## src/rtl/rn_ds_pkg.sv

```systemverilog
// Shared widths and payload layout for rename/dispatch-style pipeline stages.
package rn_ds_pkg;

  localparam int unsigned ALUOP_W = 9;
  localparam int unsigned AREG_W  = 5;
  localparam int unsigned PREG_W  = 6;
  localparam int unsigned IMM_W   = 32;
  localparam int unsigned PC_W    = 32;
  localparam int unsigned LANES   = 2;

  typedef struct packed {
    logic [ALUOP_W-1:0] aluop;
    logic [AREG_W-1:0]  src1;
    logic [AREG_W-1:0]  src2;
    logic [AREG_W-1:0]  rdst;
    logic [PREG_W-1:0]  psrc1;
    logic [PREG_W-1:0]  psrc2;
    logic [PREG_W-1:0]  pdst;
    logic [IMM_W-1:0]   imm;
  } lane_payload_t;

  localparam int unsigned LANE_PAYLOAD_W = $bits(lane_payload_t);

  // Group = pc + per-lane valid + per-lane fields.
  function automatic int unsigned group_payload_w(int unsigned lanes, int unsigned aluop_w,
                                                  int unsigned areg_w, int unsigned preg_w,
                                                  int unsigned imm_w, int unsigned pc_w);
    return pc_w + lanes * (1 + aluop_w + 3 * areg_w + 3 * preg_w + imm_w);
  endfunction

  localparam int unsigned PAYLOAD_W =
      group_payload_w(LANES, ALUOP_W, AREG_W, PREG_W, IMM_W, PC_W);

endpackage

```

## src/rtl/pipe_skid_reg.sv

```systemverilog
// Generic 2-entry valid/ready skid register; in_ready_o is a pure register decode.
module pipe_skid_reg #(
  parameter int unsigned Width = 8
) (
  input  logic             clk_i,
  input  logic             rst_ni,
  input  logic             flush_i,
  input  logic             in_valid_i,
  output logic             in_ready_o,
  input  logic [Width-1:0] in_data_i,
  output logic             out_valid_o,
  input  logic             out_ready_i,
  output logic [Width-1:0] out_data_o
);

  logic             main_valid_q, main_valid_d;
  logic             skid_valid_q, skid_valid_d;
  logic [Width-1:0] main_data_q, main_data_d;
  logic [Width-1:0] skid_data_q, skid_data_d;
  logic             push, pop;

  assign in_ready_o  = ~skid_valid_q;
  assign out_valid_o = main_valid_q;
  assign out_data_o  = main_data_q;

  assign push = in_valid_i & in_ready_o;
  assign pop  = main_valid_q & out_ready_i;

  always_comb begin
    main_valid_d = main_valid_q;
    main_data_d  = main_data_q;
    skid_valid_d = skid_valid_q;
    skid_data_d  = skid_data_q;
    if (flush_i) begin
      main_valid_d = 1'b0;
      main_data_d  = '0;
      skid_valid_d = 1'b0;
      skid_data_d  = '0;
    end else if (!main_valid_q || pop) begin
      // Head is free this cycle: refill from skid first to keep FIFO order.
      if (skid_valid_q) begin
        main_valid_d = 1'b1;
        main_data_d  = skid_data_q;
        skid_valid_d = 1'b0;
      end else begin
        main_valid_d = push;
        if (push) begin
          main_data_d = in_data_i;
        end
      end
    end else if (push) begin
      skid_valid_d = 1'b1;
      skid_data_d  = in_data_i;
    end
  end

  always_ff @(posedge clk_i or negedge rst_ni) begin
    if (!rst_ni) begin
      main_valid_q <= 1'b0;
      main_data_q  <= '0;
      skid_valid_q <= 1'b0;
      skid_data_q  <= '0;
    end else begin
      main_valid_q <= main_valid_d;
      main_data_q  <= main_data_d;
      skid_valid_q <= skid_valid_d;
      skid_data_q  <= skid_data_d;
    end
  end

endmodule

```

## src/rtl/rn_ds_pipe.sv

```systemverilog
// Rename-to-dispatch pipeline register: skid-buffered handshake, flush, empty-group drop
// and a saturating backpressure counter.
module rn_ds_pipe
  import rn_ds_pkg::*;
#(
  parameter int unsigned LANES   = 2,
  parameter int unsigned ALUOP_W = rn_ds_pkg::ALUOP_W,
  parameter int unsigned AREG_W  = rn_ds_pkg::AREG_W,
  parameter int unsigned PREG_W  = rn_ds_pkg::PREG_W,
  parameter int unsigned IMM_W   = rn_ds_pkg::IMM_W,
  parameter int unsigned PC_W    = rn_ds_pkg::PC_W,
  parameter int unsigned CNT_W   = 16
) (
  input  logic                      clk,
  input  logic                      rst_n,
  input  logic                      flush,
  input  logic                      rn_valid,
  output logic                      rn_ready,
  input  logic [PC_W-1:0]           rn_pc,
  input  logic [LANES-1:0]          rn_lane_valid,
  input  logic [LANES*ALUOP_W-1:0]  rn_aluop,
  input  logic [LANES*AREG_W-1:0]   rn_src1,
  input  logic [LANES*AREG_W-1:0]   rn_src2,
  input  logic [LANES*AREG_W-1:0]   rn_rdst,
  input  logic [LANES*PREG_W-1:0]   rn_psrc1,
  input  logic [LANES*PREG_W-1:0]   rn_psrc2,
  input  logic [LANES*PREG_W-1:0]   rn_pdst,
  input  logic [LANES*IMM_W-1:0]    rn_imm,
  output logic                      ds_valid,
  input  logic                      ds_ready,
  output logic [PC_W-1:0]           ds_pc,
  output logic [LANES-1:0]          ds_lane_valid,
  output logic [LANES*ALUOP_W-1:0]  ds_aluop,
  output logic [LANES*AREG_W-1:0]   ds_src1,
  output logic [LANES*AREG_W-1:0]   ds_src2,
  output logic [LANES*AREG_W-1:0]   ds_rdst,
  output logic [LANES*PREG_W-1:0]   ds_psrc1,
  output logic [LANES*PREG_W-1:0]   ds_psrc2,
  output logic [LANES*PREG_W-1:0]   ds_pdst,
  output logic [LANES*IMM_W-1:0]    ds_imm,
  output logic [CNT_W-1:0]          ds_stall_cnt
);

  localparam int unsigned PayW =
      group_payload_w(LANES, ALUOP_W, AREG_W, PREG_W, IMM_W, PC_W);
  localparam logic [CNT_W-1:0] CntMax = {CNT_W{1'b1}};

  logic [PayW-1:0]  in_data, out_data;
  logic             in_valid;
  logic [CNT_W-1:0] stall_cnt_q, stall_cnt_d;

  assign in_data = {rn_pc, rn_lane_valid, rn_aluop, rn_src1, rn_src2, rn_rdst,
                    rn_psrc1, rn_psrc2, rn_pdst, rn_imm};

  // Empty groups still see rn_ready, so they are handshaken but never stored.
  assign in_valid = rn_valid & (|rn_lane_valid);

  pipe_skid_reg #(
    .Width (PayW)
  ) u_skid (
    .clk_i       (clk),
    .rst_ni      (rst_n),
    .flush_i     (flush),
    .in_valid_i  (in_valid),
    .in_ready_o  (rn_ready),
    .in_data_i   (in_data),
    .out_valid_o (ds_valid),
    .out_ready_i (ds_ready),
    .out_data_o  (out_data)
  );

  assign {ds_pc, ds_lane_valid, ds_aluop, ds_src1, ds_src2, ds_rdst,
          ds_psrc1, ds_psrc2, ds_pdst, ds_imm} = out_data;

  always_comb begin
    stall_cnt_d = stall_cnt_q;
    if (ds_valid && !ds_ready && (stall_cnt_q != CntMax)) begin
      stall_cnt_d = stall_cnt_q + CNT_W'(1);
    end
  end

  always_ff @(posedge clk or negedge rst_n) begin
    if (!rst_n) begin
      stall_cnt_q <= '0;
    end else begin
      stall_cnt_q <= stall_cnt_d;
    end
  end

  assign ds_stall_cnt = stall_cnt_q;

endmodule

```

## config.mk

```make
export PLATFORM = ihp-sg13g2
export DESIGN_NAME = rn_ds_pipe
export DESIGN_NICKNAME = d
export VERILOG_FILES = /design/src/rtl/rn_ds_pkg.sv /design/src/rtl/pipe_skid_reg.sv /design/src/rtl/rn_ds_pipe.sv
export SDC_FILE = /design/constraint.sdc
export NUM_CORES = 1
export LEC_CHECK = 0
export BUFFER_PORTS_ARGS = -buffer_cell sg13g2_buf_4
export CAP_MARGIN = 20
export CORE_MARGIN = 35
export CORE_UTILIZATION = 42
export DETAILED_ROUTE_END_ITERATION = 8
export GPL_TIMING_DRIVEN = 0
export PLACE_DENSITY = 0.75
export SLEW_MARGIN = 10
export SYNTH_ARGS = -nofsm -noshare
export SYNTH_HDL_FRONTEND = slang
export SYNTH_SLANG_ARGS = --single-unit
```

## constraint.sdc

```tcl
create_clock -name clk -period 1.47 [get_ports clk]
set_input_delay 0 -clock clk [delete_from_list [all_inputs] [get_ports clk]]
set_output_delay 0 -clock clk [all_outputs]
set_load 0.005 [all_outputs]
```

==> results of run 1 <==
## path summary, 6_finish.rpt
check / from / endpoint / slack, ns / cells past startpoint
worst min register to register: u_skid.skid_data_q[80] / u_skid.skid_data_q[80] / 0.30 / 2
worst max-delay path: u_skid.skid_valid_q / u_skid.skid_data_q[3] / 0.08 / 10
min in group asynchronous: rst_n / u_skid.out_data_o[149] / 0.19 / 2
max in group asynchronous: rst_n / u_skid.out_data_o[111] / 0.17 / 6
worst min-delay path: flush / u_skid.skid_data_q[164] / 0.07 / 3
worst max register to register: u_skid.skid_valid_q / u_skid.skid_data_q[3] / 0.08 / 10
## synth_stat cells
cell | instances | area share
a21o_1 | 182 | 0.072
a21oi_1 | 193 | 0.054
a21oi_2 | 1 | 0.00045
a221oi_1 | 1 | 0.00045
a22oi_1 | 1 | 0.00034
and2_1 | 186 | 0.052
and3_1 | 2 | 0.00079
buf_1 | 41 | 0.0092
buf_2 | 64 | 0.018
buf_4 | 10 | 0.0045
buf_8 | 12 | 0.0088
dfrbpq_1 | 382 | 0.58
inv_1 | 8 | 0.0013
mux2_1 | 185 | 0.10
nand2_1 | 372 | 0.084
nand2b_1 | 1 | 0.00028
nand3_1 | 7 | 0.0020
nand3b_1 | 1 | 0.00039
nand4_1 | 5 | 0.0017
nor2_1 | 4 | 0.00090
nor2b_1 | 2 | 0.00056
nor3_1 | 3 | 0.00084
nor3_2 | 2 | 0.0010
o21ai_1 | 3 | 0.00084
or3_1 | 1 | 0.00039
xnor2_1 | 4 | 0.0018
xor2_1 | 1 | 0.00045
## per-layer routing
layer | vias up | GRT usage | wire, µm | share of wire
Metal5 | - | 0 | 0 | 0
Metal4 | 0 | 0.00165 | 1550 | 0.017
Metal3 | 234 | 0.158 | 41400 | 0.45
Metal2 | 7375 | 0.232 | 48900 | 0.53
Metal1 | 7573 | - | - | -
## power by group
group	switching, mW	total, mW	internal, mW
registers	0.202	14.9	14.7
clock network	3.03	8.21	5.17
logic	1.04	2.43	1.40
## layout make-up
type                            instances  share of cell area
Timing Repair Buffer                  753               0.227
Multi-Input combinational cell       1157               0.273
Clock inverter                          1            0.000162
Inverter                                8            0.000970
Buffer                                127              0.0295
Clock buffer                           57              0.0532
Sequential cell                       382               0.417
## worst min-delay path, delay by kind of cell
family,cells,cell delay [ns]
buffers and inverters,2,0.29
AOI/OAI and AO/OA,1,0.05
## logic make-up (layout without fill, tap and decap cells)
group / count (synthesis) / count (layout) / share of synthesized area
compound gates: 381 / 381 / 0.128
xor+xnor: 5 / 5 / 0.00225
buf+inv: 135 / 946 / 0.0418
flops: 382 / 382 / 0.579
mux: 185 / 185 / 0.104
simple gates: 586 / 586 / 0.145
## repair_timing
action | 4_1_cts | 5_1_grt
setup endpoints to repair | 289 | 252
resized for setup | 47 | 49
endpoints found under the hold margin | 366 | 0
hold buffers | 183 | 0
## registers in the layout, indices dropped and copies added, names as in the netlist
register / count
u_skid.out_valid_o: 1
u_skid.skid_valid_q: 1
u_skid.out_data_o: 182
u_skid.skid_data_q: 182
ds_stall_cnt: 16
## metrics by stage
stage	utilization	power, mW
after floorplan	-	15.7
after global placement	0.503	16.9
after detailed placement	0.520	17.0
after CTS	0.593	25.5
after global routing	0.596	26.1
final	0.596	25.5
## cells in the final DEF (no fill, tap or decap), drive strengths merged, types with 7 or more instances in the layout
cell | netlist | final
a21oi | 194 | 194
dlygate4sd3 | 0 | 183
dfrbpq | 382 | 382
nand2 | 372 | 372
mux2 | 185 | 185
nand3 | 7 | 7
inv | 8 | 9
and2 | 186 | 186
buf | 127 | 754
a21o | 182 | 182
==> impl_results.md, run 1 <==
* Total Routed Length at 91.8 mm
* Number of I/O port buffers at 385
* N_diodes at 0
* CTS clk-pin slew, worst paths at 0.03 ns
* Final net count at 2673
* Critical path class: register to register
* Worst slew margin at 0.883
* IO Pins at 387
* Critical-path maximum fanout at 8
* Worst path cell trace: buf_2, inv_1, nand3b_1, buf_1, buf_4, buf_4, buf_2, buf_2, nand2_1, a21oi_2
* Yosys reg bits at 382
* Largest net degree at the start of global routing at 9
* Crit end category: register
* Final setup TNS at 0 ns
* Clk_skew at 0.00965 ns
* Non-filler instance count after layout at 2485
* Slowest cell on the critical path: dfrbpq_1
* Design Area, Final at 44900 µm²
* Most frequent CP cell: buf_2
* GPL Wtd Cong at around 0.62
* Chip width at 347 µm
* TritonCTS clock tree: built
* DRT antenna net count at 0
* Placed insts at 2244
* Sequential element share of the synthesized area at 0.579
* Max-Cap Viols at 0
* DRC Markers at 0
* Clock Root Buffer: buf_8
* Iter 0 DRT Violations at 702
* Fin Hold WS at slightly above 0.07 ns
* Max Buffers Root-to-Sink at 3
* Worst path max stage delay at between 0.15 and 0.2 ns
* First-pass GRT wire length at 133 mm
* Fmax at 717 MHz
* Fillcell total at 3626
* Clock sinks at 382
* Distinct cell type count after synthesis at 27
* Tcrit/Tclk final at 0.948
* Gr ovfl total at 0
* Storage element area at about 19000 µm²
* Pins Over Slew Limit at 0
* N_taps at 0
* Setup bufs post-CTS at 0
* CP arrival at 1.59 ns
* Max-fanout violation count at 0
* Total CTS buffers at 57
* H-Tree Depth at 3
* Via/cell ratio at 6.11
* First-pass DRT Iterations at 5
* CP top delay family: buffers and inverters
* CP required at 1.66 ns
* RSZ-0062 raised after global routing: true
* Worst-Skew Late Latency at approximately 0.34 ns
* Syn-to-layout area delta at 39.0%
* Area occupied by multi-input gates at 12200 µm²
* P per Cell Area at about 570 nW/µm²
* Synth Area per Inst at 19.3 µm²
* Die area at 121000 µm²
* Fin. Hold Viols at 0
* Final Critical Period at 1.39 ns
* Gr usage total at 0.0964
* Rows at 72
* CP bufs+invs at 7
* Mapped cell area at 32300 µm²
* Worst slack at placement at -0.370 ns
* Worst Max-Slew Pin Slew at a little under 0.3 ns
* Crit path launch type: register
* Syn. warnings at 1
* Drt wl/cell at 36.9 µm
* Post-Syn Instances at 1674
* Initial antenna violation count at 0
* Outcome: completed
* Max rail drop VDD at between 15 and 20 mV
* Core area at 75400 µm²
* Die Span Y at 347 µm
* Hpwl dp at 71.2 mm
* Synth Net Count at 1861
* Number of global-route vias before repair at 16242
* Share of cells above drive strength 1 at 0.243
* Initial Util at 0.428
* Post-DP Area at between 30000 and 40000 µm²
* Via Count at 15182
* Leak at around 2300 nW
* Setup violators final at 0
* Class of the worst hold path: input pin to register
* Final WS setup at approximately 0.076 ns
Note: power is estimated with default switching activity, not from simulation.
==> inputs of run 2 (changes only) <==
--- a/config.mk
+++ b/config.mk
@@ -13,3 +13,3 @@
 export GPL_TIMING_DRIVEN = 0
-export PLACE_DENSITY = 0.75
+export PLACE_DENSITY = 0.74
 export SLEW_MARGIN = 10
@@ -17,2 +17,3 @@
 export SYNTH_HDL_FRONTEND = slang
+export SYNTH_HIERARCHICAL = 1
 export SYNTH_SLANG_ARGS = --single-unit
==> constraint.sdc (replaced) <==
create_clock -name clk -period 1.5 [get_ports clk]
set_input_delay 0.375 -clock clk [delete_from_list [all_inputs] [get_ports clk]]
set_output_delay 0.375 -clock clk [all_outputs]
set_load 0.005 [all_outputs]
==> impl_results.md, run 2 <==
* Outcome: completed
* Clk_skew at 0.00812 ns
* CTS Hold Bufs at 0
* GPL Wtd Cong at 0.597
* Iter 0 DRT Violations at 868
* CTS clk-pin slew, worst paths at 0.03 ns
* Fin util at 0.559
* Rows at 74
* Gr usage total at 0.0969
* Max rail drop VDD at 20.6 mV
* Fillcell total at 4133
* Worst Max-Slew Pin Slew at 0.314 ns
* Hpwl dp at 78.0 mm
* Distinct cell type count after synthesis at 32
* Commonest non-fill, non-tap cells in the layout: buf_4 (426), dfrbpq_1 (381), inv_1 (369)
* Synth Net Count at 2101
* Gr ovfl total at 0
* Largest cells by area after synthesis: dfrbpq_1 (55%), nand4_1 (12%), mux2_1 (9.9%)
* Register share of total power at 0.569
* Fmax at 686 MHz
* Internal power at approximately 21 mW
* Initial antenna violation count at 0
* DRT antenna net count at 0
* Max Buffers Root-to-Sink at 3
* Crit path launch type: input pin
* Number of I/O port buffers at between 300 and 400
* Total Routed Length at 97.0 mm
* Chip width at 354 µm
* Yosys reg bits at 382
* Switching Fraction at 0.176
* Critical-path maximum fanout at 8
* H-Tree Depth at 3
* First-pass DRT Iterations at 6
* Sequential element share of the synthesized area at 0.551
* P per Cell Area at roughly 580 nW/µm²
* Max-fanout violation count at 0
* DRC Markers at 0
* Leak at 2540 nW
* Worst slack at placement at -0.599 ns
* Pins Over Slew Limit at 0
* Drt wl/cell at 37.3 µm
* Fin Hold WS at 0.247 ns
* Dominant synthesized flop cell: dfrbpq_1
* Clock power share at 0.335
* Final Critical Period at 1.46 ns
* CP arrival at around 1.6 ns
* Core area at about 79000 µm²
* RSZ-0062 raised after global routing: true
* Post-synth top area cell: dfrbpq_1
* Class of the worst hold path: input pin to register
* CP required at between 1.5 and 2 ns
* Clock sinks at 382
* Worst slew margin at 0.875
* Via Count at 16741
* Post-Syn Instances at 1914
* Syn. warnings at 4
* Max-Cap Viols at 0
* IO Pins at 387
* Crit end category: register
* Commonest non-fill, non-tap cell in the layout: buf_4
* Post-synth top cells: dfrbpq_1 (382), inv_1 (369), nand4_1 (366), o21ai_1 (366), mux2_1 (186)
* Via/cell ratio at 6.43
* Sw power at 4.50 mW
* Die Span Y at about 350 µm
* Largest net degree at the start of global routing at 9
* TritonCTS clock tree: built
* Critical path class: input pin to register
* Top-count cell post-synth: dfrbpq_1
* Worst-Skew Late Latency at 0.28 ns
* Final net count at 2792
* N_diodes at 0
* N_taps at 0
* Fin. Hold Viols at 0
* Share of cells above drive strength 1 at 0.247
* Final WS setup at 0.0424 ns
* Synth Area per Inst at roughly 18 µm²
* Yosys top cell area share at 0.551
* Combinational share of power at 0.096
* Tcrit/Tclk final at 0.972
* Syn-to-layout area delta at 30.9%
* Total CTS buffers at 57
* Initial Util at 0.427
* Die area at 126000 µm²
* First-pass GRT wire length at 139 mm
* Mapped cell area at 34000 µm²
* Setup violators final at 0
* Clock Root Buffer: buf_16
* Number of global-route vias before repair at 17440
==> run 2: cell types whose count changed after synthesis, moves of 2 or more <==
cell,delta
and4_1,+3
and2_1,-184
buf_1,+42
buf_4,+10
nand2_1,-366
a21oi_1,-184
o21ai_1,+363
buf_2,+2
a21o_1,-179
nand2b_1,+2
nand4_1,+361
buf_8,+6
inv_1,+361
==> run 2: cells by family after synthesis <==
kind of cell	Yosys count	synth area share
buf+inv	558	0.117
simple gates	405	0.129
flops	382	0.551
compound gates	378	0.101
mux	187	0.100
xor+xnor	4	0.00171
==> run 2: worst max-delay path, cell delays in order <==
cell     delay (ns)
buf_4          0.07
o21ai_1        0.17
inv_1          0.08
nor2b_2        0.09
buf_2          0.09
a21o_1         0.12
buf_2          0.09
buf_8          0.09
buf_8          0.09
buf_4          0.09
buf_2          0.14
o21ai_1        0.11
==> run 2: power by group through the flow <==
stage / clock network, mW / registers (mW) / logic [mW]
4_1_cts: 8.61 / 14.6 / 2.41
2_1_floorplan: 0 / 14.6 / 0.932
5_1_grt: 8.96 / 14.6 / 2.67
6_report: 8.58 / 14.6 / 2.47
3_3_place_gp: 0 / 14.7 / 2.15
3_5_place_dp: 0 / 14.7 / 2.37
==> run 2: area by class of cell <==
class | count | area (µm²) | area share
plain buffers | 188 | 2030 | 0.0457
clock buffers | 57 | 2590 | 0.0582
clock inverters | 1 | 7.26 | 0.000163
inverters | 370 | 2020 | 0.0454
multi-input cells | 974 | 11300 | 0.253
flip-flops and latches | 382 | 18700 | 0.421
repair buffers | 632 | 7830 | 0.176
==> run 2: timing repair <==
action / CTS / global route
endpoints found under the setup margin: 333 / 243
resized for setup: 60 / 78
pin swaps: 1 / 18
setup buffers: 0 / 2
==> run 2: worst paths after layout <==
check	endpoint	from	cells after the start	slack, ns
min in group asynchronous	u_skid/out_valid_o	rst_n	2	0.51
max reg2reg	u_skid/out_data_o[180]	u_skid/skid_valid_q	8	0.07
max	u_skid/skid_data_q[17]	rn_lane_valid[0]	12	0.04
min	u_skid/out_valid_o	flush	2	0.25
min reg2reg	u_skid/out_data_o[50]	u_skid/out_data_o[50]	2	0.29
max in group asynchronous	u_skid/skid_data_q[120]	rst_n	6	0.17
==> run 2: per-stage QoR <==
| stage | instance area, µm² | std cells | TNS, ns | total power, mW |
|---|---|---|---|---|
| global route | 44500 | 2604 | -0.0393 | 26.2 |
| finish | 44500 | 2604 | 0 | 25.6 |
| global placement | 39500 | 2299 | -558.00 | 16.9 |
| detailed placement | 41300 | 2545 | -208.77 | 17.0 |
| CTS | 44100 | 2602 | 0 | 25.6 |
| floorplan | 34000 | 1914 | 0 | 15.6 |
==> run 2: per-layer routing <==
| metal | routed length (µm) | up-vias | share of wire | track usage |
|---|---|---|---|---|
| Metal1 | - | 8347 | - | - |
| Metal2 | 44300 | 7929 | 0.46 | 0.207 |
| Metal4 | 2280 | 15 | 0.024 | 0.000397 |
| Metal3 | 50400 | 450 | 0.52 | 0.182 |
| Metal5 | 72 | - | 0.00074 | 0 |
==> inputs of run 3 (changes only) <==
Settings changed: BUFFER_PORTS_ARGS -buffer_cell sg13g2_buf_4 to -buffer_cell sg13g2_buf_1, CELL_PAD_IN_SITES_DETAIL_PLACEMENT set to 1, CELL_PAD_IN_SITES_GLOBAL_PLACEMENT set to 1, PLACE_DENSITY 0.74 to 0.88.
==> impl_results.md, run 3 (synthesis gave the netlist of run 2 again) <==
* Outcome: finished with violations
* Failing checks: negative setup slack
* Worst-Skew Late Latency at 0.29 ns
* Chip width at 354 µm
* N_diodes at 0
* FF-to-FF path depth at 8
* Number of I/O port buffers at between 300 and 400
* Worst path max stage delay at 0.22 ns
* Drt wl/cell at between 40 and 50 µm
* Clock Root Buffer: buf_16
* RSZ-0062 raised after global routing: true
* Syn-to-layout area delta at 24.0%
* Leak at 2320 nW
* Total CTS buffers at 57
* P per Cell Area at 606 nW/µm²
* Number of global-route vias before repair at 18659
* Crit path launch type: input pin
* Commonest non-fill, non-tap cells in the layout: buf_1 (612), dfrbpq_1 (381), inv_1 (369)
* Critical path class: input pin to register
* IO Pins at 387
* Crit end category: register
* Clk_skew at 0.0124 ns
* Die Span Y at 354 µm
* Min-delay src: flush
* Crit path depth at 11
* Worst slack at placement at -0.648 ns
* Storage element area at about 19000 µm²
* Initial Util at 0.427
* Critical-path maximum fanout at 8
* Hold endpoint: u_skid/out_valid_o
* Total Routed Length at roughly 110 mm
* Worst slew margin at 0.865
* Max Buffers Root-to-Sink at 3
* Core area at around 79000 µm²
* Via Count at 18190
* Via/cell ratio at roughly 7
* Area occupied by multi-input gates at 11300 µm²
* CP bufs+invs at 7
* Fillcell total at roughly 5300
* CTS Hold Bufs at 0
* DRT antenna net count at 0
* Worst r2r dst: u_skid/skid_data_q[171]
* Non-filler instance count after layout at ~2600
* First-pass GRT wire length at around 160 mm
* Iter 0 DRT Violations at 1342
* Fin. Hold Viols at 0
* Initial antenna violation count at 11
* Fmax at around 650 MHz
* Worst path cell trace: buf_1, o21ai_1, inv_1, or2_1, buf_8, buf_8, buf_2, buf_1, buf_2, nand4_1, o21ai_1
* Worst R2R Start: u_skid/out_valid_o
* Largest net degree at the start of global routing at 9
* CTS clk-pin slew, worst paths at roughly 0.03 ns
* GPL Wtd Cong at 0.600
* Placed insts at around 2500
* Class of the worst hold path: input pin to register
* Setup violators final at 3
* Reg-to-reg setup timing slack at 0.03 ns
* Slowest cell on the critical path: nand4_1
* Rows at 74
* Gr ovfl total at 0
* Hpwl dp at 86.1 mm
* Fin Hold WS at 0.245 ns
* TritonCTS clock tree: built
* Tcrit/Tclk final at 1.02
* Hold Path Depth at 2
* Final WS setup at -0.0310 ns
* CP required at 1.63 ns
* Final net count at 2796
* First-pass DRT Iterations at 5
* DRC Markers at 0
* CP arrival at between 1.5 and 2 ns
* Worst Max-Slew Pin Slew at 0.340 ns
* Commonest non-fill, non-tap cell in the layout: buf_1
* Max rail drop VDD at about 35 mV
* N_taps at 0
* Die area at 126000 µm²
* Clock sinks at approximately 380
* Final Critical Period at 1.53 ns
* Pins Over Slew Limit at 0
* Fin util at 0.530
* CP top delay family: buffers and inverters
* H-Tree Depth at 3
* Max-Cap Viols at 0
* Gr usage total at 0.111
* Share of cells above drive strength 1 at 0.107
* Max-fanout violation count at 0
==> run 3: cell types whose count changed in the layout (fill, tap and decap cells not counted), sizes merged <==
cell,previous run,this run
buf,877,881
==> run 3: worst max-delay path by stage <==
stage	from	to	slack, ns
floorplan	rn_lane_valid[0]	u_skid/out_data_o[100]	0.25
global placement	rst_n	u_skid/skid_data_q[139]	-8.00
detailed placement	rn_lane_valid[0]	u_skid/out_data_o[21]	-0.65
CTS	rn_lane_valid[1]	u_skid/skid_data_q[152]	-0.0002
global route	rn_lane_valid[0]	u_skid/out_data_o[37]	-0.07
finish	rn_valid	u_skid/out_data_o[148]	-0.03
==> run 3: power by group <==
part / switching (mW) / total, mW / internal, mW
Combinational: 1.38 / 2.28 / 0.899
Sequential: 0.188 / 14.6 / 14.4
Clock: 3.15 / 8.68 / 5.53
==> run 3: layer usage <==
| metal | wire [µm] | GRT usage | vias to the layer above |
|---|---|---|---|
| Metal5 | 211 | 0 | - |
| Metal1 | - | - | 8375 |
| Metal2 | 55200 | 0.260 | 9031 |
| Metal4 | 4780 | 0.00182 | 38 |
| Metal3 | 53200 | 0.188 | 746 |
==> run 3: cell type report <==
| cell class | count | share of cell area |
|---|---|---|
| Sequential cell | 382 | 0.444 |
| Clock buffer | 57 | 0.0614 |
| Buffer | 188 | 0.0519 |
| Multi-Input combinational cell | 974 | 0.267 |
| Clock inverter | 1 | 0.000172 |
| Inverter | 370 | 0.0480 |
| Timing Repair Buffer | 636 | 0.127 |
==> run 3: timing repair <==
| item | CTS | global route |
|---|---|---|
| setup buffers | 1 | 4 |
| gates resized for setup | 109 | 81 |
| pin swaps | 15 | 25 |
| endpoints found under the setup margin | 347 | 265 |
==> run 3: stage by stage <==
| step | total power [mW] | instance area, µm² | TNS, ns |
|---|---|---|---|
| after floorplan | 15.6 | 34000 | 0 |
| after global placement | 16.8 | 36800 | -2985.30 |
| after detailed placement | 16.7 | 38500 | -194.65 |
| after CTS | 25.3 | 41500 | -0.000154 |
| after global routing | 26.1 | 42100 | -0.676 |
| final | 25.5 | 42100 | -0.0623 |
